The PDK used here is ASAP7 with modified .lib files: the timing, capacitance and power values were changed, while the .lef, .gds and wire RC files are unchanged. All results below are for the modified .lib, and differ from what the original PDK gives.

`config.mk`:
```
export PLATFORM = asap7
export DESIGN_NAME = mem_arbiter
export DESIGN_NICKNAME = d
export VERILOG_FILES = /design/src/rtl/mem_arbiter.sv
export SDC_FILE = /design/constraint.sdc
export NUM_CORES = 1
export LEC_CHECK = 0
export ABC_AREA = 1
export BC_NLDM_LIB_FILES = /design/modified/asap7sc7p5t_AO_RVT_FF_nldm_211120.lib /design/modified/asap7sc7p5t_INVBUF_RVT_FF_nldm_220122.lib /design/modified/asap7sc7p5t_OA_RVT_FF_nldm_211120.lib /design/modified/asap7sc7p5t_SIMPLE_RVT_FF_nldm_211120.lib /design/modified/asap7sc7p5t_SEQ_RVT_FF_nldm_220123.lib
export BUFFER_PORTS_ARGS = -buffer_cell BUFx2_ASAP7_75t_R
export CORE_MARGIN = 1
export CORE_UTILIZATION = 33
export CORNER = BC
export DETAILED_ROUTE_END_ITERATION = 8
export MAX_ROUTING_LAYER = M5
export PLACE_DENSITY = 0.87
export SLEW_MARGIN = 20
export SYNTH_ARGS = -nofsm -noshare
export SYNTH_HDL_FRONTEND = slang
export SYNTH_SLANG_ARGS = --single-unit
```
`constraint.sdc`:
```
# times in ps, capacitances in fF
create_clock -name clock -period 150 [get_ports clock]
set_input_delay 7.5 -clock clock [delete_from_list [all_inputs] [get_ports clock]]
set_output_delay 7.5 -clock clock [all_outputs]
set_load 1 [all_outputs]
```
`src/rtl/mem_arbiter.sv`:
```
// Two-port round-robin arbiter sharing one memory slave between the I-cache refill
// master (port 0) and the D-cache master (port 1); steers read beats back to the issuer.
module mem_arbiter #(
   parameter int ADDR_WIDTH     = 32,
   parameter int DATA_WIDTH     = 32,
   parameter int BURSTLEN_WIDTH = 2
) (
   input  logic                      clock,
   input  logic                      reset_n,
   input  logic [ADDR_WIDTH-1:0]     m0_addr,
   input  logic [BURSTLEN_WIDTH-1:0] m0_burst_len,
   input  logic                      m0_rd,
   input  logic                      m0_wr,
   input  logic [DATA_WIDTH-1:0]     m0_data_in,
   output logic                      m0_waitrequest,
   output logic [DATA_WIDTH-1:0]     m0_data_out,
   output logic                      m0_rd_valid,
   input  logic [ADDR_WIDTH-1:0]     m1_addr,
   input  logic [BURSTLEN_WIDTH-1:0] m1_burst_len,
   input  logic                      m1_rd,
   input  logic                      m1_wr,
   input  logic [DATA_WIDTH-1:0]     m1_data_in,
   output logic                      m1_waitrequest,
   output logic [DATA_WIDTH-1:0]     m1_data_out,
   output logic                      m1_rd_valid,
   output logic [ADDR_WIDTH-1:0]     s_addr,
   output logic [BURSTLEN_WIDTH-1:0] s_burst_len,
   output logic [DATA_WIDTH-1:0]     s_data_in,
   output logic                      s_rd,
   output logic                      s_wr,
   input  logic                      s_waitrequest,
   input  logic [DATA_WIDTH-1:0]     s_data_out,
   input  logic                      s_rd_valid
);

   typedef enum logic {IDLE, RD_WAIT} state_t;

   state_t                    state, state_next;
   logic                      owner, owner_next;
   logic                      last_grant, last_grant_next;
   logic [BURSTLEN_WIDTH:0]   beats_left, beats_left_next;

   logic                      req0, req1;
   logic                      grant_valid, grant_idx;
   logic                      sel_rd, sel_wr, accept;
   logic [BURSTLEN_WIDTH-1:0] sel_burst_len;

   assign req0 = m0_rd | m0_wr;
   assign req1 = m1_rd | m1_wr;

   // Grant is gated by reset_n so nothing reaches the slave while reset is held.
   always_comb begin
      grant_valid   = (state == IDLE) & (req0 | req1) & reset_n;
      grant_idx     = (req0 & req1) ? ~last_grant : req1;
      sel_rd        = grant_idx ? m1_rd : m0_rd;
      sel_wr        = grant_idx ? m1_wr : m0_wr;
      sel_burst_len = grant_idx ? m1_burst_len : m0_burst_len;
      accept        = grant_valid & ~s_waitrequest;
   end

   always_ff @(posedge clock or negedge reset_n) begin
      if (!reset_n) begin
         state      <= IDLE;
         owner      <= 1'b0;
         last_grant <= 1'b1;
         beats_left <= '0;
      end else begin
         state      <= state_next;
         owner      <= owner_next;
         last_grant <= last_grant_next;
         beats_left <= beats_left_next;
      end
   end

   always_comb begin
      state_next      = state;
      owner_next      = owner;
      last_grant_next = last_grant;
      beats_left_next = beats_left;
      case (state)
         IDLE: begin
            if (accept) begin
               last_grant_next = grant_idx;
               if (sel_rd) begin
                  owner_next      = grant_idx;
                  beats_left_next = {1'b0, sel_burst_len} + {{BURSTLEN_WIDTH{1'b0}}, 1'b1};
                  state_next      = RD_WAIT;
               end
            end
         end
         RD_WAIT: begin
            if (s_rd_valid) begin
               beats_left_next = beats_left - {{BURSTLEN_WIDTH{1'b0}}, 1'b1};
               if (beats_left == {{BURSTLEN_WIDTH{1'b0}}, 1'b1})
                  state_next = IDLE;
            end
         end
         default: state_next = IDLE;
      endcase
   end

   // A simultaneous rd+wr issues only the read; the write is dropped.
   always_comb begin
      s_addr         = grant_idx ? m1_addr : m0_addr;
      s_data_in      = grant_idx ? m1_data_in : m0_data_in;
      s_burst_len    = sel_burst_len;
      s_rd           = grant_valid & sel_rd;
      s_wr           = grant_valid & sel_wr & ~sel_rd;
      m0_waitrequest = ~(accept & ~grant_idx);
      m1_waitrequest = ~(accept & grant_idx);
      m0_data_out    = s_data_out;
      m1_data_out    = s_data_out;
      m0_rd_valid    = (state == RD_WAIT) & s_rd_valid & reset_n & ~owner;
      m1_rd_valid    = (state == RD_WAIT) & s_rd_valid & reset_n & owner;
   end

endmodule

```
`asap7_excerpts/config.mk`:
```
# From asap7/config.mk (excerpt)
# The design's config.mk overrides what is set with ?=.
export DONT_USE_CELLS          = *x1p*_ASAP7* *xp*_ASAP7*
export DONT_USE_CELLS          += SDF* ICG*
export MIN_ROUTING_LAYER       ?= M2
export MIN_CLK_ROUTING_LAYER   ?= M4
export MAX_ROUTING_LAYER       ?= M7
```
`asap7_excerpts/tech.lef`:
```
# From asap7/lef/asap7_tech_1x_201209.lef (excerpt)
LAYER M1
  TYPE ROUTING ;
  DIRECTION VERTICAL ;
  PITCH 0.036 ;
  WIDTH 0.018 ;
END M1
LAYER M2
  TYPE ROUTING ;
  DIRECTION HORIZONTAL ;
  WIDTH 0.018 ;
  PITCH 0.045 0.036 ;
END M2
LAYER M3
  TYPE ROUTING ;
  DIRECTION VERTICAL ;
  PITCH 0.036 ;
  WIDTH 0.018 ;
END M3
LAYER M4
  TYPE ROUTING ;
  DIRECTION HORIZONTAL ;
  PITCH 0.048 ;
  WIDTH 0.024 ;
END M4
LAYER M5
  TYPE ROUTING ;
  DIRECTION VERTICAL ;
  PITCH 0.048 ;
  WIDTH 0.024 ;
END M5
LAYER M6
  TYPE ROUTING ;
  DIRECTION HORIZONTAL ;
  PITCH 0.064 ;
  WIDTH 0.032 ;
END M6
LAYER M7
  TYPE ROUTING ;
  DIRECTION VERTICAL ;
  PITCH 0.064 ;
  WIDTH 0.032 ;
  TYPE ROUTING ;
  DIRECTION VERTICAL ;
END M7
# From asap7/lef/asap7sc7p5t_28_R_1x_220121a.lef (excerpt)
SITE asap7sc7p5t
  CLASS CORE ;
  SIZE 0.054 BY 0.270 ;
END asap7sc7p5t
```
`asap7_excerpts/setRC.tcl`:
```
# From asap7/setRC.tcl (excerpt)
# kohm/um and fF/um, for estimates until the routed wires are extracted.
set_layer_rc -layer M2 -resistance 4.62311E-02 -capacitance 1.84542E-01
set_layer_rc -layer M3 -resistance 3.63251E-02 -capacitance 1.53955E-01
set_layer_rc -layer M4 -resistance 2.03083E-02 -capacitance 1.89434E-01
set_layer_rc -layer M5 -resistance 1.93005E-02 -capacitance 1.71593E-01
set_layer_rc -layer M6 -resistance 1.18619E-02 -capacitance 1.76146E-01
set_layer_rc -layer M7 -resistance 1.25311E-02 -capacitance 1.47030E-01
set_wire_rc -signal -resistance 3.23151E-02 -capacitance 1.73323E-01
set_wire_rc -clock -resistance 5.13971E-02 -capacitance 1.44549E-01
```
`asap7_excerpts/modified/cells.lib`:
```
/* modified .lib: these are not the original PDK's values */
/* An excerpt, not the whole library; the values are the modified ones that the flow read. Cells:
   for some kinds of gate, the type with the most total area after synthesis of the first run. Some
   cells of the worst setup path after synthesis of the first run are included. Some of that path's
   arcs have their delay table, with only the index points near the path's slews and loads. Of an
   arc's conditions, only those that set its delay on the path are kept. Further tables are
   examples, with their first few index points only. Units and nominal conditions, the same in each
   file, are given once. Other cells, attributes and tables are omitted. */
/* /design/modified/asap7sc7p5t_AO_RVT_FF_nldm_211120.lib (modified) */
library (asap7sc7p5t_AO_RVT_FF_nldm_211120) {
  delay_model : table_lookup;
  capacitive_load_unit (1,ff);
  leakage_power_unit : "1pW";
  time_unit : "1ps";
  voltage_unit : "1V";
  input_threshold_pct_fall : 50;
  input_threshold_pct_rise : 50;
  nom_voltage : 0.77;
  output_threshold_pct_fall : 50;
  output_threshold_pct_rise : 50;
  slew_lower_threshold_pct_fall : 10;
  slew_lower_threshold_pct_rise : 10;
  slew_upper_threshold_pct_fall : 90;
  slew_upper_threshold_pct_rise : 90;
  lu_table_template (delay_template_7x7_x1) {
    variable_1 : input_net_transition;
    variable_2 : total_output_net_capacitance;
  }
  power_lut_template (power_template_7x7_x1) {
    variable_1 : input_transition_time;
    variable_2 : total_output_net_capacitance;
  }
  cell (AO21x2_ASAP7_75t_R) {
    area : 0.10206;
    leakage_power () {
      value : 97.8769;
    }
    pin (Y) {
      direction : output;
      function : "(A1 * A2) + (B)";
      timing () {
        related_pin : "B";
        timing_sense : positive_unate;
        timing_type : combinational;
        when : "(!A1 * A2)";
        cell_fall (delay_template_7x7_x1) {
          index_1 ("5, 10");
          index_2 ("1.44, 2.88");
          values ( \
            "11.4525, 13.0171", \
            "12.1625, 13.7325" \
          );
        }
      }
      internal_power () {
        related_pin : "B";
        when : "(!A1 * !A2)";
        rise_power (power_template_7x7_x1) {
          index_1 ("5, 10");
          index_2 ("1.44, 2.88");
          values ( \
            "0.158388, 0.166318", \
            "0.150364, 0.156459" \
          );
        }
      }
    }
    pin (A1) {
      direction : input;
      capacitance : 0.588653;
    }
    pin (A2) {
      direction : input;
      capacitance : 0.60378;
    }
    pin (B) {
      direction : input;
      capacitance : 0.60402;
    }
  }
  cell (AOI21x1_ASAP7_75t_R) {
    area : 0.11664;
    pin (Y) {
      direction : output;
      function : "(!A1 * !B) + (!A2 * !B)";
      timing () {
        related_pin : "B";
        timing_sense : negative_unate;
        timing_type : combinational;
        when : "(A1 * !A2)";
        cell_rise (delay_template_7x7_x1) {
          index_1 ("10, 20");
          index_2 ("1.44, 2.88, 5.76");
          values ( \
            "6.90644, 9.26031, 13.9074", \
            "8.72846, 11.2655, 15.9335" \
          );
        }
      }
    }
    pin (A1) {
      direction : input;
      capacitance : 1.1778;
    }
    pin (A2) {
      direction : input;
      capacitance : 1.03528;
    }
    pin (B) {
      direction : input;
      capacitance : 1.17954;
    }
  }
}
/* /design/modified/asap7sc7p5t_INVBUF_RVT_FF_nldm_220122.lib (modified) */
library (asap7sc7p5t_INVBUF_RVT_FF_nldm_211120) {
  lu_table_template (delay_template_7x7_x1) {
    variable_1 : input_net_transition;
    variable_2 : total_output_net_capacitance;
  }
  power_lut_template (power_template_7x7_x1) {
    variable_1 : input_transition_time;
    variable_2 : total_output_net_capacitance;
  }
  cell (BUFx2_ASAP7_75t_R) {
    area : 0.0729;
    leakage_power () {
      value : 62.6246;
    }
    pin (Y) {
      direction : output;
      function : "A";
      internal_power () {
        related_pin : "A";
        rise_power (power_template_7x7_x1) {
          index_1 ("5, 10");
          index_2 ("1.44, 2.88, 5.76");
          values ( \
            "0.177993, 0.186115, 0.194737", \
            "0.172665, 0.179738, 0.187945" \
          );
        }
      }
    }
    pin (A) {
      direction : input;
      capacitance : 0.490486;
    }
  }
  cell (BUFx6f_ASAP7_75t_R) {
    area : 0.1458;
    pin (Y) {
      direction : output;
      function : "A";
      timing () {
        related_pin : "A";
        timing_sense : positive_unate;
        timing_type : combinational;
        cell_fall (delay_template_7x7_x1) {
          index_1 ("5, 10, 20");
          index_2 ("2.88, 5.76, 11.52, 23.04");
          values ( \
            "8.62995, 9.83682, 11.8649, 15.4627", \
            "9.89017, 11.0882, 13.1313, 16.7219", \
            "12.166, 13.3827, 15.3883, 18.9769" \
          );
        }
      }
    }
    pin (A) {
      direction : input;
      capacitance : 1.13319;
    }
  }
  cell (INVx1_ASAP7_75t_R) {
    area : 0.04374;
    leakage_power () {
      value : 22.179;
    }
    pin (Y) {
      direction : output;
      function : "!A";
      timing () {
        related_pin : "A";
        timing_sense : negative_unate;
        timing_type : combinational;
        cell_rise (delay_template_7x7_x1) {
          index_1 ("5, 10, 20");
          index_2 ("0.72, 1.44, 2.88");
          values ( \
            "4.16993, 5.75549, 8.86027", \
            "5.35659, 7.10565, 10.1964", \
            "7.03594, 9.35923, 13.0202" \
          );
        }
      }
    }
    pin (A) {
      direction : input;
      capacitance : 0.69739;
    }
  }
}
/* /design/modified/asap7sc7p5t_OA_RVT_FF_nldm_211120.lib (modified) */
library (asap7sc7p5t_OA_RVT_FF_nldm_211120) {
  lu_table_template (delay_template_7x7_x1) {
    variable_1 : input_net_transition;
    variable_2 : total_output_net_capacitance;
  }
  cell (OAI21x1_ASAP7_75t_R) {
    area : 0.11664;
    leakage_power () {
      value : 73.2597;
    }
    pin (Y) {
      direction : output;
      function : "(!A1 * !A2) + (!B)";
      timing () {
        related_pin : "A1";
        timing_sense : negative_unate;
        timing_type : combinational;
        cell_rise (delay_template_7x7_x1) {
          index_1 ("5, 10, 20");
          index_2 ("0.72, 1.44");
          values ( \
            "5.41311, 6.77343", \
            "6.48196, 7.82093", \
            "8.26575, 9.92189" \
          );
        }
      }
    }
    pin (A1) {
      direction : input;
      capacitance : 1.18964;
    }
    pin (A2) {
      direction : input;
      capacitance : 1.03576;
    }
    pin (B) {
      direction : input;
      capacitance : 1.32373;
    }
  }
}
/* /design/modified/asap7sc7p5t_SIMPLE_RVT_FF_nldm_211120.lib (modified) */
library (asap7sc7p5t_SIMPLE_RVT_FF_nldm_250407) {
  lu_table_template (delay_template_7x7) {
    variable_1 : input_net_transition;
    variable_2 : total_output_net_capacitance;
  }
  power_lut_template (power_template_7x7) {
    variable_1 : input_transition_time;
    variable_2 : total_output_net_capacitance;
  }
  cell (AND2x2_ASAP7_75t_R) {
    area : 0.08748;
    cell_leakage_power : 63.0588;
    leakage_power () {
      value : 63.0588;
    }
    pin (Y) {
      direction : output;
      function : "(A * B)";
      timing () {
        related_pin : "A";
        timing_sense : positive_unate;
        timing_type : combinational;
        cell_fall (delay_template_7x7) {
          index_1 ("5, 10");
          index_2 ("1.44, 2.88");
          values ( \
            "14.1973, 16.3633", \
            "15.8302, 17.9963" \
          );
        }
      }
      internal_power () {
        related_pin : "B";
        rise_power (power_template_7x7) {
          index_1 ("5, 10, 20");
          index_2 ("1.44, 2.88");
          values ( \
            "0.554375, 0.572888", \
            "0.545992, 0.562174", \
            "0.535443, 0.545452" \
          );
        }
      }
    }
    pin (A) {
      direction : input;
      capacitance : 0.452422;
    }
    pin (B) {
      direction : input;
      capacitance : 0.461609;
    }
  }
  cell (NAND2x1_ASAP7_75t_R) {
    area : 0.08748;
    cell_leakage_power : 70.1019;
    leakage_power () {
      value : 70.1019;
    }
    pin (Y) {
      direction : output;
      function : "(!A) + (!B)";
      timing () {
        related_pin : "A";
        timing_sense : negative_unate;
        timing_type : combinational;
        cell_rise (delay_template_7x7) {
          index_1 ("5, 10");
          index_2 ("0.72, 1.44, 2.88");
          values ( \
            "4.80806, 6.04946, 8.46257", \
            "5.82427, 7.07308, 9.50262" \
          );
        }
      }
    }
    pin (A) {
      direction : input;
      capacitance : 1.18688;
    }
    pin (B) {
      direction : input;
      capacitance : 1.1886;
    }
  }
  cell (NOR2x1_ASAP7_75t_R) {
    area : 0.08748;
    cell_leakage_power : 38.0745;
    leakage_power () {
      value : 38.0745;
    }
    pin (Y) {
      direction : output;
      function : "(!A * !B)";
    }
    pin (A) {
      direction : input;
      capacitance : 1.08944;
    }
    pin (B) {
      direction : input;
      capacitance : 1.10419;
    }
  }
  cell (NOR2x2_ASAP7_75t_R) {
    area : 0.1458;
    pin (Y) {
      direction : output;
      function : "(!A * !B)";
      timing () {
        related_pin : "B";
        timing_sense : negative_unate;
        timing_type : combinational;
        cell_fall (delay_template_7x7) {
          index_1 ("20, 40");
          index_2 ("2.88, 5.76");
          values ( \
            "7.39392, 10.078", \
            "9.37606, 12.8851" \
          );
        }
      }
    }
    pin (A) {
      direction : input;
      capacitance : 2.10831;
    }
    pin (B) {
      direction : input;
      capacitance : 2.22658;
    }
  }
  cell (OR4x1_ASAP7_75t_R) {
    area : 0.10206;
    cell_leakage_power : 61.4611;
    leakage_power () {
      value : 61.4611;
    }
    pin (Y) {
      direction : output;
      function : "(A) + (B) + (C) + (D)";
      timing () {
        related_pin : "A";
        timing_sense : positive_unate;
        timing_type : combinational;
        cell_rise (delay_template_7x7) {
          index_1 ("5, 10, 20");
          index_2 ("0.72, 1.44, 2.88");
          values ( \
            "7.35044, 8.86811, 11.7144", \
            "8.40069, 9.92019, 12.7748", \
            "9.84843, 11.3982, 14.2771" \
          );
        }
      }
    }
    pin (A) {
      direction : input;
      capacitance : 0.696346;
    }
    pin (B) {
      direction : input;
      capacitance : 0.650464;
    }
    pin (C) {
      direction : input;
      capacitance : 0.649074;
    }
    pin (D) {
      direction : input;
      capacitance : 0.66827;
    }
  }
  cell (TIEHIx1_ASAP7_75t_R) {
    area : 0.04374;
    cell_leakage_power : 0.510259;
    leakage_power () {
      value : 0.510259;
    }
    pin (H) {
      direction : output;
      function : "1";
    }
  }
  cell (XOR2x2_ASAP7_75t_R) {
    area : 0.16038;
    cell_leakage_power : 93.0548;
    leakage_power () {
      value : 93.0548;
    }
    pin (Y) {
      direction : output;
      function : "(A * !B) + (!A * B)";
      timing () {
        related_pin : "A";
        timing_sense : non_unate;
        timing_type : combinational;
        cell_rise (delay_template_7x7) {
          index_1 ("5, 10");
          index_2 ("1.44, 2.88");
          values ( \
            "18.3073, 20.3562", \
            "19.4702, 21.5224" \
          );
        }
      }
    }
    pin (A) {
      direction : input;
      capacitance : 1.05558;
    }
    pin (B) {
      direction : input;
      capacitance : 1.14664;
    }
  }
}
/* /design/modified/asap7sc7p5t_SEQ_RVT_FF_nldm_220123.lib (modified) */
library (asap7sc7p5t_SEQ_RVT_FF_nldm_220123) {
  lu_table_template (delay_template_7x7) {
    variable_1 : input_net_transition;
    variable_2 : total_output_net_capacitance;
  }
  cell (DFFASRHQNx1_ASAP7_75t_R) {
    area : 0.37908;
    leakage_power () {
      value : 175.417;
    }
    pin (QN) {
      direction : output;
      function : "IQN";
      timing () {
        related_pin : "CLK";
        timing_sense : non_unate;
        timing_type : rising_edge;
        cell_fall (delay_template_7x7) {
          index_1 ("5, 10");
          index_2 ("0.72, 1.44, 2.88, 5.76");
          values ( \
            "25.9309, 28.7129, 33.1972, 40.0368", \
            "27.0188, 29.8043, 34.2891, 41.1267" \
          );
        }
      }
    }
    pin (CLK) {
      direction : input;
      capacitance : 0.382396;
    }
    pin (D) {
      direction : input;
      capacitance : 0.473806;
    }
    pin (RESETN) {
      direction : input;
      capacitance : 0.610211;
    }
    pin (SETN) {
      direction : input;
      capacitance : 0.88499;
    }
    ff (IQN,IQNN) {
      clear : "!SETN";
      clocked_on : "CLK";
      next_state : "!D";
      preset : "!RESETN";
    }
  }
}
```
(results with the modified .lib)
## Cells and area after synthesis of the first run, for the excerpt's cell types

Instances and area:

| cell | count | area (um2) |
|---|---|---|
| AND2x2 | 65 | 5.686 |
| BUFx2 | 67 | 4.884 |
| AO21x2 | 40 | 4.082 |
| DFFASRHQNx1 | 6 | 2.274 |
| NAND2x1 | 15 | 1.312 |
| OAI21x1 | 8 | 0.933 |
| AOI21x1 | 7 | 0.816 |
| BUFx6f | 5 | 0.729 |
| INVx1 | 16 | 0.700 |
| NOR2x1 | 4 | 0.350 |
| XOR2x2 | 1 | 0.160 |
| NOR2x2 | 1 | 0.146 |
| OR4x1 | 1 | 0.102 |
| TIEHIx1 | 1 | 0.044 |
| other types (8) | 47 | 4.389 |
| all cells | 284 | 26.608 |

## Slew, load and delay along the worst setup path after synthesis of the first run

OpenSTA, ideal clock, no wires.

- Path kind: register to output
- Clock arrival at the launching flip-flop: 0.0 ps

Arcs:

| cell | timing arc | edges | slew at the input (ps) | load (fF) | cell delay (ps) |
|---|---|---|---|---|---|
| DFFASRHQNx1 | CLK to QN | rise to fall | 0.0 | 1.87 | 29.0 |
| AOI21x1 | B to Y | fall to rise | 15.2 | 5.33 | 14.3 |
| NOR2x2 | B to Y | rise to fall | 22.9 | 4.65 | 9.4 |
| BUFx6f | A to Y | fall to fall | 13.1 | 8.52 | 12.8 |
| BUFx6f | A to Y | fall to fall | 7.9 | 4.43 | 10.0 |
| AND2x2 | A to Y | fall to fall | 5.3 | 0.60 | 13.0 |
| AO21x2 | B to Y | fall to fall | 5.1 | 1.00 | 11.0 |

- Arrival: 99.5 ps
- Required time: 142.5 ps
- Slack: 43.0 ps

(results with the modified .lib)
==> metrics, run 1 <==
area delta synth->final 46.1%; GRT Overall Usage 0.118; DR top layer M5; hold path endpoint owner$_DFFE_PN0P_; Fin. Hold Viols 0; drt wl/cell 1.93 um; Leak 18.0 nW; fillcell total 421; DRT iter0 DRCs between 60 and 70; Placement Cell Area 38.3 um2; GP Congestion 0.615; setup TNS 0 ps; Starting Density 0.346; 1st-pass router iterations 2; Post-Syn Area 26.6 um2; critical path's top delay family flip-flops; Crit path depth 6; total power draw 0.00110 W; Critical R2R Launch last_grant$_DFFE_PN1P_; worst-path maximum fanout 37; Clock Sinks 6; Worst path slowest cell DFFASRHQNx1; post-route antenna net violation count 0; post-layout min period between 100 and 150 ps; core area 77.0 um2; fin area 38.9 um2; final setup violating endpoints 0; Die ar. 121 um2; element type at the critical path end primary output; worst hold stages 3; post-DP HPWL 849 um; worst skew pair latency ~19 ps; # IOs 308; Tightest Hold Check Type primary input to flip-flop; CP bufs+invs 2; Critical Path RT about 140 ps; Max Transition Viols Final 0; final core occ 0.505; CTS Buf Count 3; Switching Share 0.469; r2r setup slk about 36 ps; Max-cap violations 0; number of port buffers ~210; Gate power share 0.874; DIE HEIGHT 11.0 um; Clk network pwr share 0.036; Slew @ Worst Pin 64.7 ps; Synth cell types 22; setup repair after global routing missed its margin false; Ys Warns 1; Mapped Cells 284; residual DRC count 0; fin crit share 0.994; fmax 6710 MHz; DR WL M4 151 um; sequential fraction of the synthesis area 0.0855; CP cell instances AOI21x1, NOR2x2, BUFx4f, AND2x2, AO21x2, BUFx2; wire length on M3 382 um; area of the multi-input gates around 17 um2; worst path arrival time 142 ps; # diodes 0; first-pass GRT wire length 1.44 mm; WL M2 295 um; P_sw 0.000518 W; total number of vias 2999; status completed; layout cell share with drive strength beyond 1 0.764; Worst Skew 0.716 ps; min-delay src m1_rd; sequential power share 0.090; Mapped Avg Cell Area ~0.094 um2; CTS tree done; Yosys reg bits 6; Internal between 0.0005 and 0.0006 W; grt ovf 0; Worst path max stage delay 32 ps; H-Tree Depth 1; largest net degree at the start of global routing between 40 and 50; total power divided by cell area around 28000 nW/um2; Die X 11.0 um; VDD IR max 7160 uV; CTS root buf BUFx2; Worst slew margin 0.798; vias in the first global route 2885; CP Launch Type flip-flop; FF+latch area about 2.3 um2; Setup CP Type flip-flop to primary output; Rows 32; path depth of the worst reg2reg path 7; Routed WL 958 um; RR Endpoint beats_left[2]$_DFFE_PN0P_; NumNets Final a little over 600; Clock Tree Buf Depth 2; via density per instance 6.05; clock slew at reported path FFs between 6 and 7 ps
==> synth_stat cells <==
cell / n / area share
XOR2x2: 1 / 0.0060
NAND3x1: 2 / 0.012
NAND2x1: 15 / 0.049
BUFx2: 67 / 0.18
INVx1: 16 / 0.026
NOR3x1: 1 / 0.0060
BUFx6f: 5 / 0.027
OR4x1: 1 / 0.0038
TIEHIx1: 1 / 0.0016
NOR2x2: 1 / 0.0055
INVx2: 2 / 0.0044
OAI21x1: 8 / 0.035
BUFx3: 6 / 0.020
NOR2x1: 4 / 0.013
AOI22x1: 1 / 0.0055
OAI22x1: 1 / 0.0055
AOI21x1: 7 / 0.031
AO21x2: 40 / 0.15
AND2x2: 65 / 0.21
AO21x1: 31 / 0.10
DFFASRHQNx1: 6 / 0.085
AND3x1: 3 / 0.0099
==> sequential cells by signal (all words and copies together) (netlist names) <==
register and count:
last_grant 1, state 1, owner 1, beats_left 3
==> worst max path at each step <==
stage               slack, ps                    from      endpoint
floorplan                  43  last_grant$_DFFE_PN1P_    s_addr[12]
global placement           24  last_grant$_DFFE_PN1P_    s_addr[22]
detailed placement         21  last_grant$_DFFE_PN1P_    s_addr[17]
CTS                       0.7  last_grant$_DFFE_PN1P_    s_addr[17]
global route              0.2  last_grant$_DFFE_PN1P_  s_data_in[3]
finish                      1  last_grant$_DFFE_PN1P_    s_addr[22]
==> layer usage <==
| layer | track usage | vias to the layer above |
|---|---|---|
| M3 | 0.163 | 291 |
| M7 | - | - |
| M1 | - | 1143 |
| M5 | 0.0597 | 0 |
| M6 | - | 0 |
| M4 | 0.0446 | 234 |
| M2 | 0.181 | 1331 |
==> through the flow <==
stage	worst slack, ps	cells	hold slack, ps
global placement	24.4	490	9.96
finish	0.968	496	4.99
detailed placement	20.6	490	10.5
floorplan	43.0	289	-10.8
global route	0.175	496	5.22
CTS	0.728	495	4.72
==> cell usage in the layout, fill, tap and decap left out, drive strengths merged <==
cell type / instances
BUF: 221
AO21: 71
AND2: 65
INV: 18
NAND2: 15
OAI21: 8
AOI21: 7
DFFASRHQN: 6
TIEHI: 6
NOR2: 5
AND3: 3
NAND3: 2
OR4: 1
OAI22: 1
XOR2: 1
AOI22: 1
NOR3: 1
==> power by group through the flow <==
stage	Clock [W]	Combinational (W)	Sequential, W
2_1_floorplan	0	0.000732	0.0000942
3_3_place_gp	0	0.000948	0.0000972
3_5_place_dp	0	0.000959	0.0000990
4_1_cts	0.0000402	0.000962	0.0000990
5_1_grt	0.0000420	0.00102	0.000102
6_report	0.0000398	0.000965	0.0000989
==> cell families (layout without fill, tap and decap cells) <==
logic type / Yosys count / count (layout) / share of synthesized area
compound gates: 88 / 88 / 0.332
buf+inv: 96 / 239 / 0.261
flops: 6 / 6 / 0.0855
xor+xnor: 1 / 1 / 0.00603
other cells: 1 / 6 / 0.00164
simple gates: 92 / 92 / 0.313
==> worst register-to-register path, stage delays in order (launching register included) <==
cell and delay, ps:
DFFASRHQNx1 32, INVx1 11, OAI21x1 14, NAND2x1 14, OAI21x1 9, AOI21x1 12
INVx1 9, AOI21x1 5
==> repair_timing <==
item	4_1_cts	5_1_grt
hold buffers	2	0
setup buffers	0	1
endpoints found under the hold margin	6	0
gates resized for setup	0	2
endpoints found under the setup margin	0	49
==> layout make-up <==
type	instances	share of cell area
Tie cell	6	0.00675
Multi-Input combinational cell	181	0.447
Sequential cell	6	0.0585
Inverter	18	0.0210
Timing Repair Buffer	218	0.413
Clock buffer	3	0.00562
Tap cell	64	0.0480
Note: power is estimated with default switching activity, not from simulation.
==> run 2, diff against run 1 <==
--- a/config.mk
+++ b/config.mk
@@ -14,6 +14,7 @@
 export DETAILED_ROUTE_END_ITERATION = 8
 export MAX_ROUTING_LAYER = M5
 export PLACE_DENSITY = 0.87
+export SETUP_SLACK_MARGIN = 10.0
 export SLEW_MARGIN = 20
 export SYNTH_ARGS = -nofsm -noshare
 export SYNTH_HDL_FRONTEND = slang
(results with the modified .lib)
==> metrics, run 2 (synthesis results as in run 1) <==
status completed; Routed WL 991 um (+3.4%); layout cell share with drive strength beyond 1 0.765 (+0.00109); capture point of the worst path s_data_in[29]; core area 77.0 um2 (unchanged); vias in the first global route 2892 (+0.24%); Die ar. 121 um2 (unchanged); H-Tree Depth 1 (unchanged); Clock Sinks 6 (unchanged); NumNets Final 608 (+0.33%); # IOs 308 (unchanged); critical path's top delay family flip-flops; first-pass GRT wire length 1.44 mm (+0.21%); CTS tree done; fillcell total 403 (-4.3%); FF+latch area 2.27 um2 (unchanged); setup repair after global routing missed its margin true; Rows 32 (unchanged); DRT iter0 DRCs 86 (+41%); most frequent cells in the layout BUFx2 (216), AO21x2 (40), AND2x4 (34); Setup CP Type flip-flop to primary output; Most flops, register beats_left; # diodes 0 (unchanged); total number of vias 3056 (+1.9%); GRT Overall Usage 0.118 (+0.000226); Starting Density 0.346 (unchanged); drt wl/cell 1.99 um (+3.0%); commonest non-fill, non-tap cell in the layout BUFx2; path depth of the worst reg2reg path 8 (+1); area of the multi-input gates 19.3 um2 (+11%); element type at the critical path end primary output; CP cell instances AOI21x1, NOR2x2, BUFx10, AND2x4, AO21x1, BUFx2; Crit path depth 6 (unchanged); Fin. Hold Viols 0 (unchanged); Die X 11.0 um (unchanged); Tightest Hold Check Type primary input to flip-flop; DIE HEIGHT 11.0 um (unchanged); Worst Skew 0.683 ps (-0.0326 ps); CP Launch Point last_grant$_DFFE_PN1P_; Clock Tree Buf Depth 2 (unchanged); RR Endpoint beats_left[2]$_DFFE_PN0P_; Worst slew margin 0.781 (-0.0166); CTS root buf BUFx2; Slew @ Worst Pin 70.0 ps (+5.30 ps); setup TNS 0 ps (unchanged); via density per instance 6.14 (+1.5%); residual DRC count 0 (unchanged); Max-cap violations 0 (unchanged); grt ovf 0 (unchanged); worst skew pair latency 19 ps (about the same); Worst path max stage delay 31 ps (about the same); post-layout min period 147 ps (-1.95 ps); CTS Buf Count 3 (unchanged); 1st-pass router iterations 4 (+2); CP Launch Type flip-flop; r2r setup slk 29 ps (-7 ps); max reg flops 3 (unchanged); VDD IR max 8470 uV (+18%); Max Transition Viols Final 0 (unchanged); final setup violating endpoints 0 (unchanged); Critical R2R Launch last_grant$_DFFE_PN1P_; area delta synth->final 54.6%; WHS 4.86 ps (-0.127 ps); GP Congestion 0.615 (unchanged); CP bufs+invs 2 (unchanged); number of port buffers 211 (unchanged); Critical Path RT 143 ps (about the same); worst-path maximum fanout 37 (unchanged); fin crit share 0.981 (-0.0130); clock slew at reported path FFs 6 ps (about the same); post-DP HPWL 849 um (unchanged); post-route antenna net violation count 0 (unchanged); worst path arrival time 140 ps (-2 ps); total power divided by cell area 28900 nW/um2 (+1.9%); fmax 6800 MHz (+1.3%); Worst path slowest cell DFFASRHQNx1; Leak 20.4 nW (+13%); largest net degree at the start of global routing 45 (unchanged)
-- run 2: cell count changes in the layout (fill, tap and decap cells not counted) --
cell / before / now
AND2x2: 64 / 31
AND2x4: 1 / 34
BUFx10: 0 / 1
BUFx3: 3 / 4
BUFx4f: 1 / 0
BUFx6f: 1 / 2
-- run 2: final cells by class --
| cell class | instances | share of cell area |
|---|---|---|
| inverters | 18 | 0.0199 |
| flip-flops and latches | 6 | 0.0553 |
| tie cells | 6 | 0.00638 |
| clock buffers | 3 | 0.00532 |
| multi-input cells | 181 | 0.470 |
| well taps | 64 | 0.0454 |
| repair buffers | 220 | 0.398 |
-- run 2: where the power goes --
part / internal (W) / switching, W / leakage [nW] / total [W]
logic: 0.000561 / 0.000491 / 19.6 / 0.00105
clock network: 0.0000210 / 0.0000190 / 0.0939 / 0.0000400
registers: 0.0000644 / 0.0000338 / 0.643 / 0.0000982
-- run 2: how the worst min path moves through the flow --
stage	startpoint	to	slack (ps)	cells past startpoint
after floorplan	reset_n	last_grant$_DFFE_PN1P_	-11	0
after global placement	reset_n	last_grant$_DFFE_PN1P_	10	1
after detailed placement	reset_n	last_grant$_DFFE_PN1P_	10	1
after CTS	m1_rd	owner$_DFFE_PN0P_	5	3
after global routing	m1_rd	owner$_DFFE_PN0P_	5	3
final	m1_rd	owner$_DFFE_PN0P_	5	3
-- run 2: tightest hold or removal path: stages --
cell,delay (ps)
BUFx2,9
NAND2x1,9
OAI22x1,5
-- run 2: repair_timing --
item	in CTS	in global routing
setup endpoints to repair	64	61
gates cloned	0	0
hold buffers	2	0
setup buffers	1	2
hold endpoints to repair	6	0
gates resized for setup	1	40
pin swaps	0	28
-- run 2: metal layers --
metal / wire length [um] / up-vias / part of all wire / GRT usage
M1: - / 1147 / - / -
M2: 304 / 1376 / 0.31 / 0.181
M3: 403 / 301 / 0.41 / 0.163
M4: 153 / 232 / 0.15 / 0.0446
M5: 130 / 0 / 0.13 / 0.0597
M6: 0 / 0 / 0 / -
M7: 0 / - / 0 / -
-- run 2: metrics by stage --
step / std cells / instance area, um2 / utilization / worst slack (ps) / total power (W)
after floorplan: 289 / 26.8 / - / 43.0 / 0.000826
after global placement: 490 / 38.3 / 0.498 / 24.4 / 0.00104
after detailed placement: 490 / 38.3 / 0.498 / 20.6 / 0.00106
after CTS: 496 / 38.8 / 0.504 / 10.6 / 0.00111
after global routing: 498 / 41.1 / 0.534 / 4.44 / 0.00125
final: 498 / 41.1 / 0.534 / 2.92 / 0.00119
==> run 3, diff against run 2 <==
--- a/config.mk
+++ b/config.mk
@@ -15,7 +15,8 @@
 export MAX_ROUTING_LAYER = M5
 export PLACE_DENSITY = 0.87
 export SETUP_SLACK_MARGIN = 10.0
-export SLEW_MARGIN = 20
+export SKIP_LAST_GASP = 1
+export SLEW_MARGIN = 15
 export SYNTH_ARGS = -nofsm -noshare
 export SYNTH_HDL_FRONTEND = slang
 export SYNTH_SLANG_ARGS = --single-unit
==> constraint.sdc (replaced) <==
# times in ps, capacitances in fF
create_clock -name clock -period 158 [get_ports clock]
set_input_delay 7.9 -clock clock [delete_from_list [all_inputs] [get_ports clock]]
set_output_delay 7.9 -clock clock [all_outputs]
set_load 1 [all_outputs]
(results with the modified .lib)
==> metrics, run 3 (synthesis results as in run 1) <==
Die X 11.0 um (unchanged); path depth of the worst reg2reg path 7 (-1); total power divided by cell area 27000 nW/um2 (-6.7%); GRT Overall Usage 0.117 (-0.00142); GP Congestion 0.601 (-2.3%); post-DP HPWL 848 um (about the same); post-route antenna net violation count 0 (unchanged); Clk network pwr share 0.035 (about the same); fillcell total 396 (-1.7%); final setup violating endpoints 0 (unchanged); element type at the critical path end primary output; CTS root buf BUFx2; Slew @ Worst Pin 41.4 ps (-28.6 ps); Rows 32 (unchanged); status completed; worst path arrival time 136 ps (-3 ps); max reg flops 3 (unchanged); area delta synth->final 46.5%; CP cell instances AOI21x1, NOR2x2, BUFx3, AND2x2, AO21x2, BUFx2; Setup CP Type flip-flop to primary output; RR Endpoint beats_left[2]$_DFFE_PN0P_; grt ovf 0 (unchanged); critical path's top delay family flip-flops; sequential power share 0.089 (+0.006); fmax 6930 MHz; worst skew pair latency 18 ps (about the same); Non-Filler Instances 497 (-0.20%); Worst path slowest cell DFFASRHQNx1; worst-path maximum fanout 31 (-16%); DRT iter0 DRCs 54 (-37%); Tightest Hold Check Type primary input to flip-flop; core area 77.0 um2 (unchanged); layout cell share with drive strength beyond 1 0.764 (about the same); r2r setup slk 44 ps (+15 ps); vias in the first global route 2852 (-1.4%); Clock Tree Buf Depth 2 (unchanged); Critical Path RT 150 ps (+8 ps); Max Transition Viols Final 0 (unchanged); commonest non-fill, non-tap cell in the layout BUFx2; worst hold stages 3 (unchanged); # diodes 0 (unchanged); clock slew at reported path FFs 6 ps (about the same); Leak 18.1 nW (-11%); # IOs 308 (unchanged); final core occ 0.506 (-0.0280); Fin. Hold Viols 0 (unchanged); residual DRC count 0 (unchanged); setup TNS 0 ps (unchanged); CTS Buf Count 3 (unchanged); Worst slew margin 0.871 (+0.0894); placed cell count 490 (unchanged); Die ar. 121 um2 (unchanged); Max-cap violations 0 (unchanged); min-delay src m1_rd; total number of vias 2959 (-3.2%); VDD IR max 5060 uV (-40%); Routed WL 953 um (-3.8%); most frequent cells in the layout BUFx2 (216), AND2x2 (65), AO21x2 (40); Clock Sinks 6 (unchanged); first-pass GRT wire length 1.43 mm (-1.2%); drt wl/cell 1.92 um (-3.6%); Worst path max stage delay 31 ps (about the same); Switching Share 0.468 (+0.0111); NumNets Final 607 (-0.16%); largest net degree at the start of global routing 37 (-18%); H-Tree Depth 1 (unchanged); 1st-pass router iterations 2 (-2); Critical R2R Launch last_grant$_DFFE_PN1P_; Starting Density 0.346 (unchanged); CP Launch Type flip-flop; Gate power share 0.876 (-0.008); fin crit share 0.914; Most flops, register beats_left; number of port buffers 211 (unchanged); Worst Skew 0.947 ps (+0.264 ps); setup repair after global routing missed its margin false; Internal 0.000560 W (-13%); CTS tree done; via density per instance 5.95 (-3.0%); post-layout min period between 100 and 150 ps; CP bufs+invs 2 (unchanged); CP Launch Point last_grant$_DFFE_PN1P_; DIE HEIGHT 11.0 um (unchanged); P_sw 0.000493 W (-9.4%); hold path endpoint owner$_DFFE_PN0P_
run 3: stage by stage:
stage	setup slack [ps]	power [W]	instance area (um2)	hold slack, ps
6_report	13.6	0.00105	39.0	5.54
3_3_place_gp	32.4	0.000998	38.4	10.0
4_1_cts	13.5	0.00105	38.8	5.72
2_1_floorplan	50.6	0.000784	26.8	-10.4
3_5_place_dp	30.4	0.00101	38.4	10.2
5_1_grt	10.7	0.00111	39.0	6.33
run 3: area by class of cell:
cell class	instances	area, um2	share of cell area
Tap cell	64	1.87	0.0479
Tie cell	6	0.262	0.00673
Inverter	18	0.816	0.0210
Sequential cell	6	2.27	0.0584
Clock buffer	3	0.219	0.00561
Timing Repair Buffer	219	16.2	0.416
Multi-Input combinational cell	181	17.3	0.445
run 3: power by group through the flow:
stage	sequential (W)	combinational, W	clock, W
after detailed placement	0.0000935	0.000918	0
after global placement	0.0000917	0.000906	0
final	0.0000932	0.000922	0.0000368
after CTS	0.0000932	0.000922	0.0000367
after global routing	0.0000952	0.000972	0.0000383
after floorplan	0.0000895	0.000695	0
run 3: repair_timing:
item	CTS	global route
resized for setup	1	0
hold buffers	2	0
setup buffers	0	2
endpoints found under the setup margin	2	43
endpoints found under the hold margin	6	0
run 3: metal layers:
layer  track usage  vias to the layer above  wire length [um]
M2           0.179                     1319               297
M6               -                        0                 0
M1               -                     1145                 -
M3           0.165                      275               392
M4          0.0436                      220               141
M7               -                        -                 0
M5          0.0549                        0               122
run 3: how the worst max path moves through the flow:
stage | to | slack (ps) | cells past startpoint
4_1_cts | s_addr[30] | 13 | 6
6_report | s_addr[30] | 14 | 6
2_1_floorplan | s_addr[12] | 51 | 6
3_3_place_gp | s_addr[19] | 32 | 6
3_5_place_dp | s_addr[19] | 30 | 6
5_1_grt | s_addr[26] | 11 | 6
run 3: worst register-to-register path, delay by kind of cell, from the launching register on:
kind	cells	stage delay (ps)
AOI/OAI and AO/OA	4	40
buffers and inverters	2	20
DFF	1	31
and+or+nand+nor	1	14
